[src/rtl/tx_frame_scheduler.sv]
// Frame sequencer for the BPSK transmit path: round-robin grant of two sources, then sync/payload[/CRC]/gap.
// Optional CRC-8 trailer is built when the TX_CRC_EN macro is defined.
module tx_frame_scheduler #(
  parameter int                     PACKET_WIDTH = 11,
  parameter int                     SYNC_BITS    = 16,
  parameter logic [SYNC_BITS-1:0]   SYNC_WORD    = 16'hD391,
  parameter int                     GAP_TICKS    = 64,
  parameter int                     LEN_W        = $clog2(PACKET_WIDTH*8+1)
) (
  input  logic                      clk,
  input  logic                      rst,
  input  logic                      bit_tick,
  input  logic [1:0]                req,
  input  logic [PACKET_WIDTH*8-1:0] packet0,
  input  logic [PACKET_WIDTH*8-1:0] packet1,
  output logic [1:0]                ack,
  output logic                      ser_load,
  output logic [PACKET_WIDTH*8-1:0] ser_word,
  output logic [LEN_W-1:0]          ser_len,
  input  logic                      ser_done,
  output logic                      tx_active,
  output logic                      busy,
  output logic                      grant_src,
  output logic [15:0]               frame_count
);

  localparam int W = PACKET_WIDTH*8;

  typedef enum logic [2:0] {
    IDLE,
    LOAD_SYNC,
    WAIT_SYNC,
    LOAD_PAY,
    WAIT_PAY,
`ifdef TX_CRC_EN
    LOAD_CRC,
    WAIT_CRC,
`endif
    GAP
  } state_t;

  localparam state_t      DONE_STATE = (GAP_TICKS > 0) ? GAP : IDLE;
  localparam logic [15:0] GAP_LAST   = 16'(GAP_TICKS - 1);

  state_t         state, state_next;
  logic [W-1:0]   pkt;
  logic           rr_last;
  logic [15:0]    gap_cnt;
  logic           gnt;
  logic           do_grant;
  logic           load_sync;
  logic           load_pay;
  logic           finish;

`ifdef TX_CRC_EN
  localparam int CW = $clog2(PACKET_WIDTH+1);

  logic [7:0]     crc;
  logic [W-1:0]   crc_sh;
  logic [CW-1:0]  crc_cnt;
  logic           load_crc;

  function automatic logic [7:0] crc8_byte(input logic [7:0] c, input logic [7:0] d);
    logic [7:0] r;
    r = c ^ d;
    for (int unsigned i = 0; i < 8; i++) begin
      r = r[7] ? ((r << 1) ^ 8'h07) : (r << 1);
    end
    return r;
  endfunction

  // One payload byte per clock, MSB byte first, starting the cycle after capture.
  always_ff @(posedge clk or posedge rst) begin
    if (rst) begin
      crc     <= '0;
      crc_sh  <= '0;
      crc_cnt <= '0;
    end else if (do_grant) begin
      crc     <= '0;
      crc_sh  <= gnt ? packet1 : packet0;
      crc_cnt <= CW'(PACKET_WIDTH);
    end else if (crc_cnt != '0) begin
      crc     <= crc8_byte(crc, crc_sh[W-1 -: 8]);
      crc_sh  <= crc_sh << 8;
      crc_cnt <= crc_cnt - CW'(1);
    end
  end
`endif

  // A tie goes to the source that did not win last time.
  assign gnt  = (req == 2'b11) ? ~rr_last : req[1];
  assign busy = (state != IDLE);

  always_ff @(posedge clk or posedge rst) begin
    if (rst) begin
      state <= IDLE;
    end else begin
      state <= state_next;
    end
  end

  always_comb begin
    state_next = state;
    do_grant   = 1'b0;
    load_sync  = 1'b0;
    load_pay   = 1'b0;
    finish     = 1'b0;
`ifdef TX_CRC_EN
    load_crc   = 1'b0;
`endif
    case (state)
      IDLE: begin
        if (req != 2'b00) begin
          do_grant   = 1'b1;
          state_next = LOAD_SYNC;
        end
      end
      LOAD_SYNC: begin
        load_sync  = 1'b1;
        state_next = WAIT_SYNC;
      end
      WAIT_SYNC: begin
        if (ser_done) state_next = LOAD_PAY;
      end
      LOAD_PAY: begin
        load_pay   = 1'b1;
        state_next = WAIT_PAY;
      end
      WAIT_PAY: begin
        if (ser_done) begin
`ifdef TX_CRC_EN
          state_next = LOAD_CRC;
`else
          finish     = 1'b1;
          state_next = DONE_STATE;
`endif
        end
      end
`ifdef TX_CRC_EN
      LOAD_CRC: begin
        if (crc_cnt == '0) begin
          load_crc   = 1'b1;
          state_next = WAIT_CRC;
        end
      end
      WAIT_CRC: begin
        if (ser_done) begin
          finish     = 1'b1;
          state_next = DONE_STATE;
        end
      end
`endif
      GAP: begin
        if (bit_tick && gap_cnt == GAP_LAST) state_next = IDLE;
      end
      default: state_next = IDLE;
    endcase
  end

  always_ff @(posedge clk or posedge rst) begin
    if (rst) begin
      ack         <= '0;
      ser_load    <= 1'b0;
      ser_word    <= '0;
      ser_len     <= '0;
      tx_active   <= 1'b0;
      grant_src   <= 1'b0;
      frame_count <= '0;
      pkt         <= '0;
      rr_last     <= 1'b1;
      gap_cnt     <= '0;
    end else begin
      ack      <= '0;
      ser_load <= 1'b0;
      if (do_grant) begin
        ack       <= gnt ? 2'b10 : 2'b01;
        pkt       <= gnt ? packet1 : packet0;
        grant_src <= gnt;
        rr_last   <= gnt;
      end
      if (load_sync) begin
        ser_load  <= 1'b1;
        ser_word  <= W'(SYNC_WORD) << (W - SYNC_BITS);
        ser_len   <= LEN_W'(SYNC_BITS);
        tx_active <= 1'b1;
      end
      if (load_pay) begin
        ser_load <= 1'b1;
        ser_word <= pkt;
        ser_len  <= LEN_W'(W);
      end
`ifdef TX_CRC_EN
      if (load_crc) begin
        ser_load <= 1'b1;
        ser_word <= W'(crc) << (W - 8);
        ser_len  <= LEN_W'(8);
      end
`endif
      if (finish) begin
        tx_active   <= 1'b0;
        frame_count <= frame_count + 16'd1;
      end
      if (state != GAP) begin
        gap_cnt <= '0;
      end else if (bit_tick) begin
        gap_cnt <= gap_cnt + 16'd1;
      end
    end
  end

endmodule

[config.mk]
export PLATFORM = asap7
export DESIGN_NAME = tx_frame_scheduler
export DESIGN_NICKNAME = d
export VERILOG_FILES = /design/src/rtl/tx_frame_scheduler.sv
export SDC_FILE = /design/constraint.sdc
export NUM_CORES = 1
export LEC_CHECK = 0
export BUFFER_PORTS_ARGS = -buffer_cell BUFx2_ASAP7_75t_R
export CAP_MARGIN = 20
export CORE_MARGIN = 0.75
export CORE_UTILIZATION = 45
export CORNER = TC
export CTS_CLUSTER_SIZE = 20
export DETAILED_ROUTE_END_ITERATION = 10
export PLACE_DENSITY = 0.68
export SYNTH_ARGS = -nofsm -noshare
export SYNTH_HDL_FRONTEND = slang
export SYNTH_SLANG_ARGS = --single-unit
export TNS_END_PERCENT = 100
[constraint.sdc]
# times in ps, capacitances in fF
create_clock -name clk -period 1495 [get_ports clk]
set_input_delay 149.5 -clock clk [delete_from_list [all_inputs] [get_ports clk]]
set_output_delay 149.5 -clock clk [all_outputs]
set_load 1 [all_outputs]
==> results of run 1 <==
[routing by layer]
metal | up-vias | GRT usage [%] | wire [um]
M5 | 0 | 3.93 | 217
M6 | 0 | 0 | 0
M1 | 3759 | - | -
M2 | 5781 | 23.4 | 1110
M3 | 792 | 20.9 | 1580
M4 | 223 | 3.29 | 413
M7 | - | 0 | 0
[sequential cells by signal, summed over array words and instances (netlist names)]
register,flops
pkt,88
ser_word,88
frame_count,16
gap_cnt,16
state,3
ack,2
ser_len,2
grant_src,1
rr_last,1
ser_load,1
tx_active,1
[final timing paths]
path	start	endpoint	depth (start not counted)
worst max-delay path	state[1]$_DFFE_PP0P_	busy	4
worst min-delay path	ser_word[29]$_DFFE_PP0P_	ser_word[29]$_DFFE_PP0P_	1
worst max register to register	state[1]$_DFFE_PP0P_	pkt[59]$_DFFE_PP0P_	5
worst min register to register	ser_word[29]$_DFFE_PP0P_	ser_word[29]$_DFFE_PP0P_	1
max in group asynchronous	rst	rr_last$_DFFE_PP1P_	3
min in group asynchronous	rst	pkt[38]$_DFFE_PP0P_	2
[power by group through the flow]
stage / combinational [uW] / sequential (uW) / clock [uW]
after detailed placement: 297 / 323 / 0
final: 300 / 320 / 150
after global placement: 294 / 322 / 0
after global routing: 316 / 324 / 157
after CTS: 297 / 320 / 151
after floorplan: 232 / 314 / 0
[cell usage in the layout, fill, tap and decap left out, drive strengths merged, types with 2 or more instances in the layout]
cell,count
AND2,7
AND3,10
AND4,4
AO21,8
AO222,88
BUF,352
DFFASRHQN,219
INV,211
NAND2,6
NOR2,2
NOR3,2
OA21,11
OA211,7
OAI21,90
OR2,6
OR3,102
OR4,10
OR5,6
TIEHI,219
TIELO,4
XNOR2,15
XOR2,3
[cell families after synthesis]
family | Yosys count
buffers and inverters | 280
DFF | 219
and+or+nand+nor | 155
AOI/OAI and AO/OA | 207
xor gates and xnor gates | 18
other | 2
[critical path: stages, from the launching register on]
cell and delay (ps):
DFFASRHQNx1 59, BUFx6f 63, AND3x1 43, INVx1 13, BUFx2 23
[cell type report]
| cell class | instances | area share [%] |
|---|---|---|
| Inverter | 211 | 5.12 |
| Multi-Input combinational cell | 380 | 25.3 |
| Clock buffer | 48 | 3.97 |
| Tie cell | 223 | 5.36 |
| Timing Repair Buffer | 304 | 12.6 |
| Tap cell | 130 | 2.08 |
| Sequential cell | 219 | 45.6 |
[stage by stage]
| stage | total power [uW] | utilization [%] | hold slack (ps) |
|---|---|---|---|
| floorplan | 546 | - | 54.8 |
| global placement | 616 | 55.7 | 56.2 |
| detailed placement | 620 | 55.7 | 56.6 |
| CTS | 768 | 58.0 | 56.2 |
| global route | 797 | 58.2 | 56.4 |
| finish | 770 | 58.2 | 55.8 |
==> impl_metrics.yaml, run 1 <==
outcome:
  status: "finished clean"
logic_synthesis:
  synth_xor_area_share_pct: 2.05
  synth_comb_area_leader: "compound AO/OA/AOI/OAI gates"
  ys_seq_area_share_pct: 57.9
  yosys.area.top_type: "DFFASRHQNx1"
  yosysTopAreaCellShare_pct: 57.9
  synth-compound-area-share_pct: 20.2
  synth-adder-area-share_pct: 0
  yosys-top-cells-count: "219 x DFFASRHQNx1, 211 x INVx1, 102 x OR3x1"
  synth_cells: 881
  ys.flop_type: "DFFASRHQNx1"
  yosysMostFrequentCell: "DFFASRHQNx1"
  synth_area_leaders: "DFFASRHQNx1 58%, AO222x2 11%, OAI21x1 7.3%"
  ys_ff_latch: 219
  yosys_warnings: 1
  syn_area_per_cell_sq_um: 0.163
  netlist-cell-type-count: 28
  synthArstFlopShare_pct: 100
  netlist_area_sq_um: 143
  synth-simple-area-share_pct: 9.82
min_path:
  hold_class: "flop to flop"
finish:
  fillerInstances: 1692
  final_cell_area_sq_um: 182
  drive_above_1_share_pct: 35.2
  syn2layout_area_growth_pct: 26.8
  multi_input_area_sq_um: 46.0
  fin_cells: 1515
  seqCellArea_sq_um: 83.0
  fin_nets: 1547
  antenna_cells: 0
timing:
  timing.fmax_mhz: 2200
  fin_setup_tns_ps: 0
  report.final.hold_viol_count: 0
  slew_headroom_pct: 11.2
  fin_crit_ps: 454
  worstMarginPinSlew_ps: 284
  finClkSkew_ps: 8.43
  rsz0062_at_grt: "false"
  fin_ws_ps: 1041
  finalSetupViolCount: 0
  drv_slew: 0
  finalCritPeriodShare_pct: 30.4
critical_path:
  r2r_slack_ps: 1048
  start_kind: "flop"
  worst_setup_path_end_kind: "primary output"
  critPathMaxFanout: 97
  worstPathRequired_ps: 1346
  crit_type: "flop to primary output"
  cp.arrival_ps: 305
route:
  drtIter0Drc: 405
  wirelength_mm: 3.32
  wl_per_cell_um: 2.19
  drt_first_pass_iters: 4
  final_antenna_net_count: 0
  drc_errors: 0
  vias_per_cell: 6.97
  vias: 10600
die:
  die_area_sq_um: 375
  coreArea_sq_um: 313
  ioPinCount: 299
  die_h_um: 19.4
  die_w_um: 19.4
  core.rowCount: 65
  initial_core_util_pct: 45.9
power_and_ir_drop:
  clkPwrFrac_pct: 19.4
  leakage_uw: 0.119
  ir_drop_mv: 1.49
  p_switching_uw: 265
  combPwrFrac_pct: 39.0
  p_seq_share_pct: 41.5
  p_int_uw: 505
  power.density_nw_per_um2: 4230
  p_sw_share_pct: 34.4
clock_network:
  numCtsBuffers: 26
  htree_levels: 1
  clk_latency_ps: 98
  cts.sinks: 219
  clock-root-buffer: "BUFx4"
  cts.clk_slew.worst_paths_ps: 16
  cts.hold.buffers_added: 0
  cts_setup_buffers: 0
  cts_tree: "built"
  cts-resized-gates: 0
  cts_buffer_depth: 3
placed_design:
  hpwl_mm: 2.30
  dpl.cell_count: 1465
  dpl_worst_slack_ps: 1059
  place.gp.congestion: 0.574
  placed_area_sq_um: 174
  portBuffers: 294
grt:
  grt_pass1_wl_mm: 5.00
  grt_pass1_vias: 9798
  grt_start_max_net_pins: 98
  grtUsageTotal_pct: 10.5
  overflow: 0
run:
  drv_cap: 0
Power figures use the tool's default switching activity.
==> inputs of run 2 (changes only) <==
==> constraint.sdc (replaced) <==
# times in ps, capacitances in fF
create_clock -name clk -period 450 [get_ports clk]
set_input_delay 45 -clock clk [delete_from_list [all_inputs] [get_ports clk]]
set_output_delay 45 -clock clk [all_outputs]
set_load 1 [all_outputs]
==> run 2 against run 1 <==
Against the previous run: hold slack lost 50 ps; die area is the same; clock-buffer cell count down 1; power increased to 3.6 times the previous value; critical path type is now flop to flop.
==> impl_metrics.yaml, run 2 (same netlist as run 1, synthesis figures left out) <==
finish:
  final_cell_area_sq_um: 208
  reg_top3: "pkt x88, ser_word x88"
  final_cell_mix: "661 x BUFx2, 219 x DFFASRHQNx1, 219 x TIEHIx1, 209 x INVx1, 102 x OR3x1"
  drive_above_1_share_pct: 48.6
  final_common_cell: "BUFx2"
  fin_nets: 1907
  syn2layout_area_growth_pct: 45.1
  fin_cells: 1875
  antenna_cells: 0
die:
  initial_core_util_pct: 45.9
  ioPinCount: 299
  core.rowCount: 65
  die_area_sq_um: 375
  die_w_um: 19.4
  die_h_um: 19.4
  coreArea_sq_um: 313
route:
  wirelength_mm: 3.76
  final_antenna_net_count: 0
  vias: 12400
  drtIter0Drc: 331
  vias_per_cell: 6.59
  drc_errors: 0
  drt_first_pass_iters: 4
  wl_per_cell_um: 2.01
clock_network:
  cts_setup_buffers: 0
  clk_latency_ps: 98
  htree_levels: 1
  numCtsBuffers: 27
  cts.sinks: 219
  cts.clk_slew.worst_paths_ps: 17
  cts_tree: "built"
  cts_buffer_depth: 3
  clock-root-buffer: "BUFx4"
timing:
  report.final.hold_viol_count: 0
  fin_setup_tns_ps: 0
  timing.fmax_mhz: 2350
  fin_crit_ps: 425
  fin_ws_ps: 24.5
  drv_slew: 0
  hold_ws_ps: 5.53
  finalCritPeriodShare_pct: 94.6
  rsz0062_at_grt: "false"
  finalSetupViolCount: 0
  worstMarginPinSlew_ps: 287
  finClkSkew_ps: 7.88
  slew_headroom_pct: 10.4
critical_path:
  cp_cell_sequence: "AND3x1, OA211x2, BUFx6f, AO222x2, BUFx2"
  critPathMaxFanout: 80
  worst_setup_path_end_kind: "flop"
  path_buf_inv: 2
  cp.arrival_ps: 515
  crit_type: "flop to flop"
  start_kind: "flop"
  worstPathRequired_ps: 540
  slowest_delay_ps: 93
  critPathTopFamily: "compound AO/OA/AOI/OAI gates"
  cpMaxStageDelayCell: "DFFASRHQNx1"
power_and_ir_drop:
  clkPwrFrac_pct: 18.2
  p_seq_share_pct: 38.3
  p_switching_uw: 957
  ir_drop_mv: 4.18
  combPwrFrac_pct: 43.5
  leakage_uw: 0.144
  p_int_uw: 1820
  p_sw_share_pct: 34.4
  power.density_nw_per_um2: 13400
placed_design:
  dpl.cell_count: 1469
  place.gp.congestion: 0.578
  hpwl_mm: 2.30
  portBuffers: 294
  dpl_worst_slack_ps: 125
  placed_area_sq_um: 175
grt:
  grtUsageTotal_pct: 11.8
  grt_pass1_wl_mm: 5.73
  overflow: 0
  grt_pass1_vias: 11700
  grt_start_max_net_pins: 101
min_path:
  hold_class: "input port to flop"
run:
  drv_cap: 0
outcome:
  status: "finished clean"
## run 2: cell count changes in the layout (fill, tap and decap cells not counted)
cell,change
BUFx16f,-2
INVx3,+1
BUFx10,+2
INVx6,+2
BUFx8,-3
BUFx6f,+6
BUFx2,+357
INVx4,-1
BUFx3,-2
## run 2: worst min-delay path, stage by stage
cell	delay, ps
BUFx2	15
BUFx2	21
AO21x1	21
AND3x1	16
## run 2: per-layer routing
metal  routed length [um]  global-route usage (%)  vias to the layer above
M1                      -                       -                     4478
M2                   1170                    25.6                     6614
M3                   1880                    25.3                     1031
M4                    494                    3.37                      236
M5                    215                    3.14                        0
M6                      0                       0                        0
M7                      0                       0                        -
## run 2: layout make-up
type                    instances  area (sq um)
clock buffers                  47          7.10
flip-flops and latches        219          83.0
repair buffers                663          48.9
multi-input cells             380          46.0
well taps                     130          3.79
tie cells                     223          9.75
inverters                     211          9.35
fillers                      1539           105
clock inverters                 2         0.190
## run 2: path summary, 6_finish.rpt
kind                                                from                       end  slack (ps)  depth (start not counted)
worst max-delay path                state[2]$_DFFE_PP0P_       pkt[71]$_DFFE_PP0P_          25                          5
max in group asynchronous                            rst     tx_active$_DFFE_PP0P_         259                          6
worst max register to register      state[2]$_DFFE_PP0P_       pkt[71]$_DFFE_PP0P_          25                          5
worst min-delay path                            bit_tick    gap_cnt[2]$_DFFE_PP0P_           6                          4
worst min register to register  ser_word[83]$_DFFE_PP0P_  ser_word[83]$_DFFE_PP0P_          56                          1
min in group asynchronous                            rst       pkt[41]$_DFFE_PP0P_          12                          5
## run 2: timing repair
item / in CTS / in global routing
hold buffers: 304 / 53
setup endpoints to repair: 0 / 0
hold endpoints to repair: 186 / 54
gates resized for setup: 0 / 0
## run 2: through the flow
| stage | total power (uW) | util (%) |
|---|---|---|
| after global placement | 2060 | 55.9 |
| after global routing | 2880 | 66.5 |
| after detailed placement | 2070 | 55.9 |
| after CTS | 2760 | 65.3 |
| final | 2780 | 66.5 |
| after floorplan | 1810 | - |
## run 2: power groups by stage
stage	combinational [uW]	sequential, uW	clock, uW
final	1210	1070	507
after global routing	1270	1080	527
after detailed placement	997	1070	0
after floorplan	770	1040	0
after global placement	986	1070	0
after CTS	1190	1060	509
==> inputs of run 3 (changes only) <==
--- a/config.mk
+++ b/config.mk
@@ -7,6 +7,7 @@
 export LEC_CHECK = 0
 export BUFFER_PORTS_ARGS = -buffer_cell BUFx2_ASAP7_75t_R
 export CAP_MARGIN = 20
+export CORE_ASPECT_RATIO = 0.9
 export CORE_MARGIN = 0.75
 export CORE_UTILIZATION = 45
 export CORNER = TC
==> run 3 against run 2 <==
Against the previous run: the run now ends with max-slew violations unresolved; critical endpoint is now ser_word[84]$_DFFE_PP0P_; global-route usage is 0.086 points lower; clock skew is 0.21 ps lower; routed wire length is 0.29% lower; largest cell class unchanged; critical path depth is 1 lower; critical path type unchanged; register-to-register slack better by 48 ps; maximum frequency is 13% higher.
==> impl_metrics.yaml, run 3 (same netlist as run 1, synthesis figures left out) <==
power_and_ir_drop:
  power.density_nw_per_um2: 13200
  leakage_uw: 0.144
  ir_drop_mv: 5.59
route:
  drc_errors: 0
  vias: 12400
  vias_per_cell: 6.65
  drt_first_pass_iters: 4
  wirelength_mm: 3.75
  drtIter0Drc: 331
  final_antenna_net_count: 0
  wl_per_cell_um: 2.00
clock_network:
  numCtsBuffers: 27
  cts-resized-gates: 0
  cts_buffer_depth: 3
  clock-root-buffer: "BUFx4"
  cts.sinks: 219
  cts_setup_buffers: 0
  cts_tree: "built"
  cts.clk_slew.worst_paths_ps: 15
  clk_latency_ps: 99
  htree_levels: 1
finish:
  drive_above_1_share_pct: 48.7
  final_cell_area_sq_um: 208
  fin_cells: 1871
  antenna_cells: 0
  final_cell_mix: "663 x BUFx2, 219 x DFFASRHQNx1, 219 x TIEHIx1, 209 x INVx1, 102 x OR3x1"
  final_common_cell: "BUFx2"
  reg_top3: "pkt x88, ser_word x88"
  fin_nets: 1912
  syn2layout_area_growth_pct: 44.8
  fillerInstances: 1560
critical_path:
  worst_setup_path_end_kind: "flop"
  r2r_slack_ps: 72
  worstPathRequired_ps: 531
  crit_type: "flop to flop"
  r2r_start: "state[2]$_DFFE_PP0P_"
  critPathMaxFanout: 89
  cp.arrival_ps: 458
  rr_endpoint: "ser_word[84]$_DFFE_PP0P_"
  start_kind: "flop"
  reg2regPathDepth: 4
die:
  initial_core_util_pct: 45.6
  ioPinCount: 299
  die_h_um: 18.4
  die_w_um: 20.3
  core.rowCount: 62
  die_area_sq_um: 375
  coreArea_sq_um: 315
timing:
  finalSetupViolCount: 0
  timing.fmax_mhz: 2650
  worstMarginPinSlew_ps: 331
  rsz0062_at_grt: "false"
  slew_headroom_pct: -3.56
  finClkSkew_ps: 7.67
  fin_setup_tns_ps: 0
  drv_slew: 37
  finalCritPeriodShare_pct: 84.0
  fin_crit_ps: 378
  report.final.hold_viol_count: 0
grt:
  grt_pass1_vias: 11900
  grt_pass1_wl_mm: 5.77
  grt_start_max_net_pins: 111
  gr-max-usage-layer: "M2"
  grtUsageTotal_pct: 11.7
  grt_use_m2_pct: 25.2
  globalRoutem4Util_pct: 3.40
  overflow: 0
  use_m3_pct: 24.4
placed_design:
  place.gp.congestion: 0.587
  dpl.cell_count: 1466
  hpwl_mm: 2.30
  placed_area_sq_um: 175
  portBuffers: 294
min_path:
  hold_class: "input port to async pin"
run:
  drv_cap: 0
outcome:
  status: "complete, but fails checks"
  failed_checks: "max-slew violations"
[run 3: worst max path at each step]
stage	startpoint	to	slack [ps]	cells after the start
after CTS	state[2]$_DFFE_PP0P_	pkt[22]$_DFFE_PP0P_	93	5
final	state[2]$_DFFE_PP0P_	ser_word[84]$_DFFE_PP0P_	72	4
after detailed placement	state[2]$_DFFE_PP0P_	pkt[19]$_DFFE_PP0P_	114	4
after floorplan	rst	rr_last$_DFFE_PP1P_	125	1
after global placement	state[2]$_DFFE_PP0P_	ser_word[87]$_DFFE_PP0P_	119	4
after global routing	state[2]$_DFFE_PP0P_	ser_word[84]$_DFFE_PP0P_	65	4
[run 3: through the flow]
step                      hold slack, ps  total power (uW)  setup WS (ps)  util (%)
after floorplan                     54.8              1810            125         -
after global placement              56.2              2060            119      55.6
after detailed placement            56.6              2080            114      55.6
after CTS                          -11.5              2730           93.4      64.7
after global routing              -0.221              2850           65.1      66.0
final                               4.81              2750           72.1      66.0
[run 3: worst max-delay path, cell delays in order (launching register included)]
cell and delay [ps]:
DFFASRHQNx1 92, NAND2x1 43, BUFx3 69, OR3x1 47, OA21x2 23
[run 3: layout make-up]
class | count | area (sq um) | share of cell area (%)
Timing Repair Buffer | 668 | 49.4 | 23.8
Sequential cell | 219 | 83.0 | 40.0
Tap cell | 124 | 3.62 | 1.74
Clock buffer | 44 | 6.49 | 3.12
Tie cell | 223 | 9.75 | 4.69
Multi-Input combinational cell | 380 | 46.0 | 22.1
Clock inverter | 2 | 0.190 | 0.0912
Inverter | 211 | 9.35 | 4.50
[run 3: layer usage]
metal,share of wire [%],wire length (um),vias up
M1,-,-,4488
M3,49,1850,1015
M7,0,0,-
M2,32,1200,6679
M5,6.6,248,2
M6,0,0,0
M4,12,445,251
[run 3: power by group]
part	total (uW)	switching, uW	internal, uW
registers	1060	175	886
clock network	471	202	269
logic	1220	574	642
[run 3: repair_timing]
| item | in CTS | in global routing |
|---|---|---|
| hold endpoints to repair | 196 | 56 |
| hold buffers | 303 | 56 |
| endpoints found under the setup margin | 0 | 0 |
